File: src/rtl/fetch_stage.sv
// rtl/fetch_stage.sv - instruction fetch: PC, sync ROM drive, stall hold, redirect kill
// Optional halt-opcode stop is built when FETCH_HALT_EN is defined.
module fetch_stage #(
    parameter int              PC_W        = 16,
    parameter int              INSTR_W     = 16,
    parameter logic [PC_W-1:0] RESET_PC    = '0,
    parameter logic [3:0]      HALT_OPCODE = 4'hF
) (
    input  logic               clk,
    input  logic               rst_n,
    output logic [PC_W-1:0]    rom_addr_o,
    input  logic [INSTR_W-1:0] rom_data_i,
    input  logic               stall_i,
    input  logic               redirect_i,
    input  logic [PC_W-1:0]    redirect_pc_i,
    output logic [INSTR_W-1:0] instr_o,
    output logic [PC_W-1:0]    pc_o,
    output logic               valid_o,
    output logic               halted_o
);

    typedef enum logic [1:0] {
        FILL   = 2'd0,
        RUN    = 2'd1,
        HALTED = 2'd2
    } state_t;

    state_t              state_q, state_d;
    logic [PC_W-1:0]     pc_q, pc_d;
    logic [PC_W-1:0]     fpc_q, fpc_d;
    logic                fvalid_q, fvalid_d;
    logic                stalled_q, stalled_d;
    logic [INSTR_W-1:0]  hold_q, hold_d;

    logic advance;
    logic hold_stall;
    logic halt_hit;

    assign rom_addr_o = pc_q;
    // The ROM moves on to pc_q while stalled, so the in-flight word is kept in hold_q.
    assign instr_o    = stalled_q ? hold_q : rom_data_i;
    assign pc_o       = fpc_q;
    assign valid_o    = fvalid_q & ~redirect_i;

    assign advance    = ~redirect_i & ~(stall_i & fvalid_q) & (state_q != HALTED);
    assign hold_stall = stall_i & fvalid_q & ~redirect_i;

`ifdef FETCH_HALT_EN
    // The halt instruction leaves this cycle; the fetch behind it is dropped.
    assign halt_hit = (state_q == RUN) & advance & valid_o
                    & (instr_o[INSTR_W-1 -: 4] == HALT_OPCODE);
    assign halted_o = (state_q == HALTED);
`else
    assign halt_hit = 1'b0;
    assign halted_o = 1'b0;
`endif

    always_comb begin
        pc_d      = pc_q;
        fpc_d     = fpc_q;
        fvalid_d  = fvalid_q;
        stalled_d = stalled_q;
        hold_d    = hold_q;
        state_d   = state_q;
        if (redirect_i) begin
            pc_d      = redirect_pc_i;
            fvalid_d  = 1'b0;
            stalled_d = 1'b0;
            state_d   = FILL;
        end else if (halt_hit) begin
            fvalid_d  = 1'b0;
            stalled_d = 1'b0;
            state_d   = HALTED;
        end else if (advance) begin
            fpc_d     = pc_q;
            pc_d      = pc_q + 1'b1;
            fvalid_d  = 1'b1;
            stalled_d = 1'b0;
            if (state_q == FILL) begin
                state_d = RUN;
            end
        end else if (hold_stall) begin
            if (!stalled_q) begin
                hold_d = rom_data_i;
            end
            stalled_d = 1'b1;
        end else if (state_q == HALTED) begin
            fvalid_d = 1'b0;
        end
    end

    always_ff @(posedge clk or negedge rst_n) begin
        if (!rst_n) begin
            state_q   <= FILL;
            pc_q      <= RESET_PC;
            fpc_q     <= '0;
            fvalid_q  <= 1'b0;
            stalled_q <= 1'b0;
            hold_q    <= '0;
        end else begin
            state_q   <= state_d;
            pc_q      <= pc_d;
            fpc_q     <= fpc_d;
            fvalid_q  <= fvalid_d;
            stalled_q <= stalled_d;
            hold_q    <= hold_d;
        end
    end

endmodule

File: config.mk
export PLATFORM = ihp-sg13g2
export DESIGN_NAME = fetch_stage
export DESIGN_NICKNAME = d
export VERILOG_FILES = /design/src/rtl/fetch_stage.sv
export SDC_FILE = /design/constraint.sdc
export NUM_CORES = 1
export LEC_CHECK = 0
export ABC_CLOCK_PERIOD_IN_PS = 1180
export BUFFER_PORTS_ARGS = -buffer_cell sg13g2_buf_2
export CAP_MARGIN = 40
export CORE_MARGIN = 24
export CORE_UTILIZATION = 51
export DETAILED_ROUTE_END_ITERATION = 7
export GPL_ROUTABILITY_DRIVEN = 0
export PLACE_DENSITY = 0.84
export SETUP_SLACK_MARGIN = 0.1
export SKIP_LAST_GASP = 1
export SLEW_MARGIN = 20
export SYNTH_ARGS = -nofsm -noshare
export SYNTH_HDL_FRONTEND = slang
export SYNTH_SLANG_ARGS = --single-unit
File: constraint.sdc
create_clock -name clk -period 1.18 [get_ports clk]
set_input_delay 0.118 -clock clk [delete_from_list [all_inputs] [get_ports clk]]
set_output_delay 0.118 -clock clk [all_outputs]
set_load 0.02 [all_outputs]
After elaboration in Yosys (flattened, before gate mapping)
Cells that the tools add are included.

storage, ports and cells
  flip-flop bits (word level) = 52
  input bits = 36
  output and inout bits = 50
  word-level logic and storage cells = 40

operators by class
  add/sub/neg operators = 1
  eq/ne operators = 3
  mux-type cells = 13
  bitwise gates (word level) = 8
  reductions and logical operators = 9

operator list
  kind                   count
  $mux 16                3
  $add 16x1->16 const B  1
  $mux 1                 7
  $mux 2                 3
  $reduce_and 2->1       3
  $reduce_bool 3->1      2
  $and 1x1->1            5
  $reduce_bool 2->1      2
  $ne 3x3->1 const B     1
  $not 1->1              3
  $reduce_and 3->1       1
  $eq 2x2->1 const B     1
  $logic_not 2->1        1
  $ne 2x2->1 const B     1

Logic depth before layout (Yosys ltp)
Gate-level depths: netlist of the first run.

  depth after elaboration = 6
  gate-level depth with buffers = 6
  mapped depth without buffers = 4

Worst setup path before layout of the first run
OpenSTA, ideal clock, no wires.

  path type = reg-to-reg
  start = register pc_q[7] (netlist: rom_addr_o[7])
  end = register pc_q[15] (netlist: rom_addr_o[15])
  setup time = 0.120 ns
  arrival = 0.961 ns
  required time = 1.060 ns
  path slack = 0.098 ns
  cell stages (with the launch flop) = 5
  buffers on the path = 0
  period minus slack after synthesis = 1.082 ns
  path through = dfrbpq_1 and4_1 nand4_1 or4_1 nand3_1

between the ends
  word-level cells in the longest chain between the ends = 3

ends and longest elaborated chain
  item                    line  source
  from (decl)             29    logic [PC_W-1:0] pc_q, pc_d;
  from (signal assigned)  102   pc_q <= pc_d;
  $add 16x1->16           76    pc_d = pc_q + 1'b1;
  $mux 16                 74    end else if (advance) begin
  $mux 16                 65    if (redirect_i) begin

No other way between the ends. The select of a mux whose other input is x is not followed.
A chain may end at the register's enable or synchronous reset.

Worst setup path in the final report of the first run
  start = register pc_q[0] (netlist: rom_addr_o[0])
  end = register pc_q[8] (netlist: rom_addr_o[8])

Same word-level chain as after synthesis.

==> impl_metrics.ini, run 1 <==
[status]
status = finished, final reports clean

[global_route]
gr-usage-all-layers = 0.06478
grt.overflow.total = 0
grt_pass1_vias = 2032
antenna_found_initial = 0
grt_max_degree = 9
grt_pass1_wl_um = 13970

[die]
row_count = 23
die_h_um = 140.8
die_area_um2 = 19820
num_tap_cells = 0
io_pins = 86
core_um2 = 8054
start_util = 0.5452
fp.dieW_um = 140.8

[detailed_routing]
wl_per_cell_um = 28.02
totalWireLength_um = 9276
vias = 1899
drtIter0Drc = 127
vias_per_cell = 5.737
dr.pass1.iters = 4
drc = 0
ant_nets = 0

[final_layout]
regArea_um2 = 2455
drive_above_1_share = 0.3444
nNetsFinal = 363
areaGrowthSynthToFinish_pct = 26.53
fillerInstances = 373
fin_area_um2 = 5556
diodes = 0
multi_input_area_um2 = 1804

[clock_network]
path_clk_slew_ns = 0.05
cts_tree = built
cts_made_buffers = 9
htree_levels = 3
clockRootBuffer = buf_4
insertion_delay_ns = 0.23
cts_buffer_depth = 2
cts.sink_count = 50

[logic_synthesis]
synth.distinct_cells = 30
synth_top_area_cell = dfrbpq_1
ys_ff_latch = 50
ys_warn_count = 1
yosysSeqAreaShare = 0.5579
syn-instance-count = 206
ys.flop_type = dfrbpq_1
synth_top_area_frac = 0.5579
synth_area_leaders = dfrbpq_1 56%, mux2_1 20%, nand2_1 3.1%, o21ai_1 2.9%, nand3_1 2.5%
syn_avg_cell_area_um2 = 21.31
syn_area_um2 = 4391
syn-num-nets = 242

[sta]
setup_viol = 0
period_needed_ns = 1.070
fin_skew_ns = 0.005375
tns_ns = 0
slew_headroom = 0.9173
drv_fanout = 0
clock.fmax_ghz = 0.9347
drv_slew = 0
rsz0062_at_grt = yes
setup_slack_ns = 0.1101
finalHoldViolations = 0
finalCritPeriodShare = 0.9067
tightest_slew_ns = 0.2074

[pwr]
vdd_drop_max_mv = 7.625
finalPower_w = 0.004120
leakagePower_nw = 194.6
powerDensity_nw_per_um2 = 741.6

[critical_path]
arrival_ns = 1.19
path_class = reg2reg
critPathMaxFanout = 5
cp-end-kind = flip-flop
crit_required_ns = 1.30
start_kind = flip-flop
worst_path_largest_cell_delay_ns = 0.20
cp_cell_sequence = buf_1 > nand2_1 > nor4_2 > mux2_1 > a21o_1
slowest_stage = mux2_1

[placement]
dp_hpwl_um = 7621
pre_cts_ws_ns = 0.07725
postPlaceCellArea_um2 = 5305
io_buffer_count = 84

[worst_hold_path]
hold_path.class = in2reg

[job]
maxCapViolations = 0
cell type report:
type,count,area share
Clock inverter,6,0.005879
Multi-Input combinational cell,138,0.3246
Clock buffer,9,0.02351
Inverter,4,0.003919
Tie cell,1,0.001306
Sequential cell,50,0.4419
Timing Repair Buffer,123,0.1989
logic make-up (layout without fill, tap and decap cells):
kind of cell / Yosys count / count (layout) / synth area share
other: 1 / 1 / 0.001653
and+or+nand+nor: 63 / 63 / 0.1351
buffers and inverters: 17 / 142 / 0.03554
DFF: 50 / 50 / 0.5579
AOI/OAI and AO/OA: 17 / 17 / 0.03636
muxes: 50 / 50 / 0.2070
xor gates and xnor gates: 8 / 8 / 0.02645
worst paths after layout:
| check | slack [ns] | endpoint | startpoint | cells after the start |
|---|---|---|---|---|
| min in group asynchronous | 0.12 | rom_addr_o[6] | rst_n | 1 |
| max in group asynchronous | 0.68 | hold_q[2] | rst_n | 3 |
| worst max-delay path | 0.11 | rom_addr_o[8] | rom_addr_o[0] | 5 |
| worst max register to register | 0.11 | rom_addr_o[8] | rom_addr_o[0] | 5 |
| worst min-delay path | 0.05 | rom_addr_o[1] | redirect_pc_i[1] | 3 |
| worst min register to register | 0.32 | pc_o[8] | pc_o[8] | 1 |
cells in the mapped netlist, types with 2 or more instances:
| cell | n |
|---|---|
| nor2b_1 | 8 |
| buf_2 | 5 |
| nand3_1 | 12 |
| or4_1 | 5 |
| nand4_1 | 4 |
| nand2_1 | 19 |
| o21ai_1 | 14 |
| xnor2_1 | 4 |
| buf_1 | 5 |
| xor2_1 | 4 |
| nor4_1 | 2 |
| buf_4 | 2 |
| inv_1 | 4 |
| nor2_1 | 3 |
| dfrbpq_1 | 50 |
| and2_1 | 3 |
| mux2_1 | 49 |
report_power, final:
part	switching (W)	internal, W
Sequential	0.000107	0.00261
Clock	0.000374	0.000296
Combinational	0.000371	0.000357
critical path: cells and delay by family (launching register included):
kind	cells	cell delay, ns
flops	1	0.19
compound gates	1	0.11
mux	1	0.20
simple gates	2	0.33
buf+inv	1	0.13
registers in the layout, summed over array words and instances, names as in the netlist:
register / flops
stalled_q: 1
hold_q: 16
rom_addr_o: 16
pc_o: 16
fvalid_q: 1
what timing repair did:
item,CTS,global route
pin swaps,1,12
gates resized for setup,3,8
endpoints found under the setup margin,21,18
hold buffers,0,0
setup buffers,3,1
metrics by stage:
step                      utilization  instances  hold slack [ns]
after floorplan                     -        206           0.1922
after global placement         0.6587        312           0.2831
after detailed placement       0.6587        312           0.2874
after CTS                      0.6839        330          0.03982
after global routing           0.6898        331          0.02952
final                          0.6898        331          0.04607
layout by cell type, fill, tap and decap left out:
cell type | synthesis | routed
nand4_1 | 4 | 4
nand3b_1 | 1 | 1
buf_8 | 1 | 2
buf_4 | 2 | 11
xnor2_1 | 4 | 4
nor3_1 | 1 | 1
dfrbpq_2 | 0 | 3
mux2_2 | 1 | 1
a21o_1 | 1 | 1
and2_1 | 3 | 3
o21ai_1 | 14 | 14
buf_1 | 5 | 28
or4_1 | 5 | 5
nand3_1 | 12 | 12
nor4_2 | 0 | 2
nand2_1 | 19 | 18
a21oi_1 | 1 | 1
or3_2 | 1 | 1
nor2b_1 | 8 | 8
buf_2 | 5 | 91
nor2_1 | 3 | 3
inv_1 | 4 | 10
nor2_2 | 1 | 1
dfrbpq_1 | 50 | 47
xor2_1 | 4 | 4
or4_2 | 1 | 1
mux2_1 | 49 | 49
and4_1 | 1 | 1
nand2_2 | 0 | 1
a22oi_1 | 1 | 1
or2_1 | 1 | 1
tielo | 1 | 1
per-layer routing:
layer | global-route usage | wire length, µm | part of all wire | vias to the layer above
Metal3 | 0.1052 | 4282 | 0.46 | 18
Metal5 | 0 | 0 | 0 | -
Metal1 | - | - | - | 1014
Metal4 | 0 | 100 | 0.011 | 0
Metal2 | 0.1599 | 4892 | 0.53 | 867
(Power assumes the default switching activity.)
==> run 2: changes to the inputs <==
--- a/config.mk
+++ b/config.mk
@@ -12,6 +12,7 @@
 export CORE_UTILIZATION = 51
 export DETAILED_ROUTE_END_ITERATION = 7
 export GPL_ROUTABILITY_DRIVEN = 0
+export MAX_ROUTING_LAYER = Metal4
 export PLACE_DENSITY = 0.84
 export SETUP_SLACK_MARGIN = 0.1
 export SKIP_LAST_GASP = 1
==> impl_metrics.ini, run 2 (same netlist as run 1, synthesis figures left out) <==
[pwr]
leakagePower_nw = 194.6
powerDensity_nw_per_um2 = 742.4
vdd_drop_max_mv = 7.622

[detailed_routing]
dr_wl_metal4_um = 116
metal2_length_um = 4903
vias_per_cell = 5.798
wl_per_cell_um = 28.05
wl_metal3_um = 4263
totalWireLength_um = 9283
dr.pass1.iters = 4
vias = 1919
ant_nets = 0
drc = 0
drtIter0Drc = 109

[critical_path]
critical-path-top-delay-family = simple AND/OR/NAND/NOR gates
cp-end-kind = flip-flop
cp_cell_sequence = nand4_1 > nand3b_1 > buf_1 > or4_1 > nand3_1
start_kind = flip-flop
slowest_stage = nand3b_1
cp_num_buf_inv = 1
crit_required_ns = 1.30
arrival_ns = 1.18
critPathMaxFanout = 4
worst_path_largest_cell_delay_ns = 0.22
path_class = reg2reg

[global_route]
gr-usage-all-layers = 0.08992
grtUsagemetal4 = 0
grt_busiest_layer = Metal2
grt_pass1_vias = 2034
grt_pass1_wl_um = 13990
gr-usage-metal3 = 0.1051
grt_max_degree = 9
antenna_found_initial = 0
grt.overflow.total = 0
grt_util_metal2 = 0.1601

[placement]
postPlaceCellArea_um2 = 5305
io_buffer_count = 84
dp_hpwl_um = 7621

[final_layout]
fin_area_um2 = 5556
diodes = 0
utilization = 0.6898
final_common_cell = buf_2
final_cell_mix = 91 x buf_2, 49 x mux2_1, 47 x dfrbpq_1, 28 x buf_1, 18 x nand2_1
areaGrowthSynthToFinish_pct = 26.53
drive_above_1_share = 0.3444
nNetsFinal = 363

[die]
die_area_um2 = 19820
num_tap_cells = 0
io_pins = 86
fp.dieW_um = 140.8
core_um2 = 8054
row_count = 23
die_h_um = 140.8
start_util = 0.5452

[sta]
setup_viol = 0
tightest_slew_ns = 0.2117
drv_fanout = 0
period_needed_ns = 1.064
tns_ns = 0
clock.fmax_ghz = 0.9400
finalCritPeriodShare = 0.9016
finalHoldViolations = 0
drv_slew = 0
slew_headroom = 0.9156
rsz0062_at_grt = yes
fin_skew_ns = 0.004818

[clock_network]
cts_made_buffers = 9
cts.sink_count = 50
cts_hold_buf = 0
htree_levels = 3
insertion_delay_ns = 0.23
cts_buffer_depth = 2
clockRootBuffer = buf_4
path_clk_slew_ns = 0.05
cts_tree = built

[job]
maxCapViolations = 0

[worst_hold_path]
hold_path.class = in2reg

[status]
status = finished, final reports clean
==> run 2: cell counts in the layout (fill, tap and decap cells not counted) <==
Identical to the previous run, type by type.
==> run 2: area by class of cell <==
type	instances	area, µm²
flip-flops and latches	50	2455
clock inverters	6	32.66
clock buffers	9	130.6
tie cells	1	7.258
fillers	373	2498
inverters	4	21.77
multi-input cells	138	1804
repair buffers	123	1105
==> run 2: per-layer routing <==
layer	share of wire	vias up
Metal3	0.46	33
Metal1	-	1015
Metal2	0.53	871
Metal5	0	-
Metal4	0.012	0
==> run 2: timing repair <==
item / CTS / global route
pin swaps: 1 / 12
gates resized for setup: 3 / 8
cloned: 0 / 0
setup endpoints to repair: 21 / 18
setup buffers: 3 / 1
==> run 2: power breakdown <==
part | switching [W] | internal, W | total (W)
registers | 0.000107 | 0.00261 | 0.00272
logic | 0.000372 | 0.000357 | 0.000729
clock network | 0.000377 | 0.000297 | 0.000674
==> run 2: metrics by stage <==
| stage | total power [W] | setup WS [ns] | instances | hold WS [ns] |
|---|---|---|---|---|
| 6_report | 0.004124 | 0.1161 | 331 | 0.04640 |
| 5_1_grt | 0.004284 | 0.02085 | 331 | 0.02952 |
| 4_1_cts | 0.004142 | 0.1017 | 330 | 0.03982 |
| 3_5_place_dp | 0.003478 | 0.07725 | 312 | 0.2874 |
| 3_3_place_gp | 0.003452 | 0.1252 | 312 | 0.2831 |
| 2_1_floorplan | 0.003141 | 0.1028 | 206 | 0.1922 |
==> run 2: path summary, 6_finish.rpt <==
| kind | startpoint | end | slack [ns] | cells after the start |
|---|---|---|---|---|
| setup reg to reg | rom_addr_o[2] | rom_addr_o[10] | 0.12 | 5 |
| setup / recovery | rom_addr_o[2] | rom_addr_o[10] | 0.12 | 5 |
| hold reg to reg | pc_o[8] | pc_o[8] | 0.32 | 1 |
| hold / removal | redirect_pc_i[1] | rom_addr_o[1] | 0.05 | 3 |
| min in group asynchronous | rst_n | rom_addr_o[6] | 0.12 | 1 |
| max in group asynchronous | rst_n | hold_q[2] | 0.67 | 3 |
==> run 2: worst min-delay path: cells and delay by family <==
kind	cells	cell delay (ns)
buffers and inverters	1	0.06
AO/OA/AOI/OAI	1	0.04
AND/OR/NAND/NOR	1	0.03
==> run 3: changes to the inputs <==
--- a/config.mk
+++ b/config.mk
@@ -8,6 +8,7 @@
 export ABC_CLOCK_PERIOD_IN_PS = 1180
 export BUFFER_PORTS_ARGS = -buffer_cell sg13g2_buf_2
 export CAP_MARGIN = 40
+export CORE_ASPECT_RATIO = 1.75
 export CORE_MARGIN = 24
 export CORE_UTILIZATION = 51
 export DETAILED_ROUTE_END_ITERATION = 7
==> impl_metrics.ini, run 3 (same netlist as run 1, synthesis figures left out) <==
[global_route]
grt.overflow.total = 0
gr-usage-all-layers = 0.09086
antenna_found_initial = 0
grt_pass1_vias = 1982
grt_pass1_wl_um = 13870
grt_max_degree = 9

[sta]
finalCritPeriodShare = 0.8819
tns_ns = 0
hold_slack_ns = 0.05210
slew_headroom = 0.9048
drv_slew = 0
tightest_slew_ns = 0.2388
setup_viol = 0
drv_fanout = 0
period_needed_ns = 1.041
rsz0062_at_grt = yes
fin_skew_ns = 0.002720
clock.fmax_ghz = 0.9610
finalHoldViolations = 0

[die]
io_pins = 86
fp.dieW_um = 118.1
row_count = 31
start_util = 0.5347
die_area_um2 = 20170
core_um2 = 8212
die_h_um = 170.7
num_tap_cells = 0

[final_layout]
diodes = 0
multi_input_area_um2 = 1791
fin_area_um2 = 5487
final_cell_mix = 91 x buf_2, 49 x mux2_1, 48 x dfrbpq_1, 27 x buf_1, 19 x nand2_1
fillerInstances = 378
nNetsFinal = 360
final_common_cell = buf_2
utilization = 0.6681
regArea_um2 = 2453
areaGrowthSynthToFinish_pct = 24.96
drive_above_1_share = 0.3354

[critical_path]
critPathMaxFanout = 5
cp_cell_sequence = and2_2 > nand3b_1 > buf_4 > buf_1 > or4_1 > nand3_1
cp-end-kind = flip-flop
rr_worst_depth = 6
path_class = reg2reg
r2r_start = rom_addr_o[1]
crit_required_ns = 1.29
r2r_end = rom_addr_o[12]
worst_path_largest_cell_delay_ns = 0.24
arrival_ns = 1.15
timing.reg2reg.setup_slack_ns = 0.14
start_kind = flip-flop
slowest_stage = dfrbpq_1

[status]
status = finished, final reports clean

[job]
maxCapViolations = 0

[detailed_routing]
wl_per_cell_um = 28.19
vias = 1864
drtIter0Drc = 129
vias_per_cell = 5.683
totalWireLength_um = 9246
dr.pass1.iters = 4
drc = 0
ant_nets = 0

[clock_network]
insertion_delay_ns = 0.23
cts.sink_count = 50
cts_tree = built
cts_buffer_depth = 2
path_clk_slew_ns = 0.05
cts_made_buffers = 9
clockRootBuffer = buf_4
htree_levels = 3
cts_hold_buf = 0

[placement]
dp_hpwl_um = 7634
postPlaceCellArea_um2 = 5276
io_buffer_count = 84

[worst_hold_path]
min_to = rom_addr_o[1]
hold_path.class = in2reg
hold_depth = 3
min_from = redirect_pc_i[1]

[pwr]
leakagePower_nw = 210.0
finalPower_w = 0.004093
vdd_drop_max_mv = 4.729
powerDensity_nw_per_um2 = 746.0
==> run 3: changes by cell type in the layout (fill, tap and decap cells not counted) <==
cell | previous run | this run
and2_2 | 0 | 1
and2_1 | 3 | 2
buf_1 | 28 | 27
nor4_2 | 2 | 1
nor4_1 | 0 | 1
nand2_2 | 1 | 0
buf_8 | 2 | 0
nand2_1 | 18 | 19
dfrbpq_1 | 47 | 48
dfrbpq_2 | 3 | 2
==> run 3: critical path: cells and delay by family (launching register included) <==
| family | cells | cell delay [ns] |
|---|---|---|
| simple gates | 4 | 0.49 |
| flops | 1 | 0.24 |
| buf+inv | 2 | 0.20 |
==> run 3: cell type report <==
cell class / instances / share of cell area
Sequential cell: 50 / 0.4471
Timing Repair Buffer: 120 / 0.1915
Multi-Input combinational cell: 138 / 0.3264
Clock buffer: 9 / 0.02381
Inverter: 4 / 0.003968
Tie cell: 1 / 0.001323
Clock inverter: 6 / 0.005952
==> run 3: metal layers <==
layer | vias up | track usage | routed length, µm
Metal5 | - | - | 0
Metal4 | 0 | 0.002127 | 171
Metal3 | 31 | 0.09460 | 3772
Metal2 | 827 | 0.1746 | 5302
Metal1 | 1006 | - | -
==> run 3: report_power, final <==
part / switching (W) / internal (W)
clock: 0.000366 / 0.000296
sequential: 0.000105 / 0.00261
combinational: 0.000361 / 0.000351
total: 0.000832 / 0.00326
==> run 3: worst max path at each step <==
| stage | start | end | slack [ns] | cells past startpoint |
|---|---|---|---|---|
| detailed placement | rom_addr_o[5] | rom_addr_o[15] | 0.07 | 5 |
| CTS | rom_addr_o[9] | rom_addr_o[15] | 0.12 | 5 |
| floorplan | rom_addr_o[4] | rom_addr_o[13] | 0.10 | 6 |
| global route | rom_addr_o[1] | rom_addr_o[15] | 0.06 | 6 |
| global placement | rom_addr_o[5] | rom_addr_o[15] | 0.10 | 5 |
| finish | rom_addr_o[1] | rom_addr_o[12] | 0.14 | 6 |
==> run 3: what timing repair did <==
item / in CTS / in global routing
gates resized for setup: 2 / 5
setup endpoints to repair: 15 / 9
setup buffers: 2 / 0
pin swaps: 2 / 1
==> run 3: through the flow <==
| step | instances | setup WS (ns) |
|---|---|---|
| finish | 328 | 0.1394 |
| global route | 328 | 0.06388 |
| CTS | 328 | 0.1238 |
| detailed placement | 311 | 0.06677 |
| global placement | 311 | 0.1009 |
| floorplan | 206 | 0.1028 |
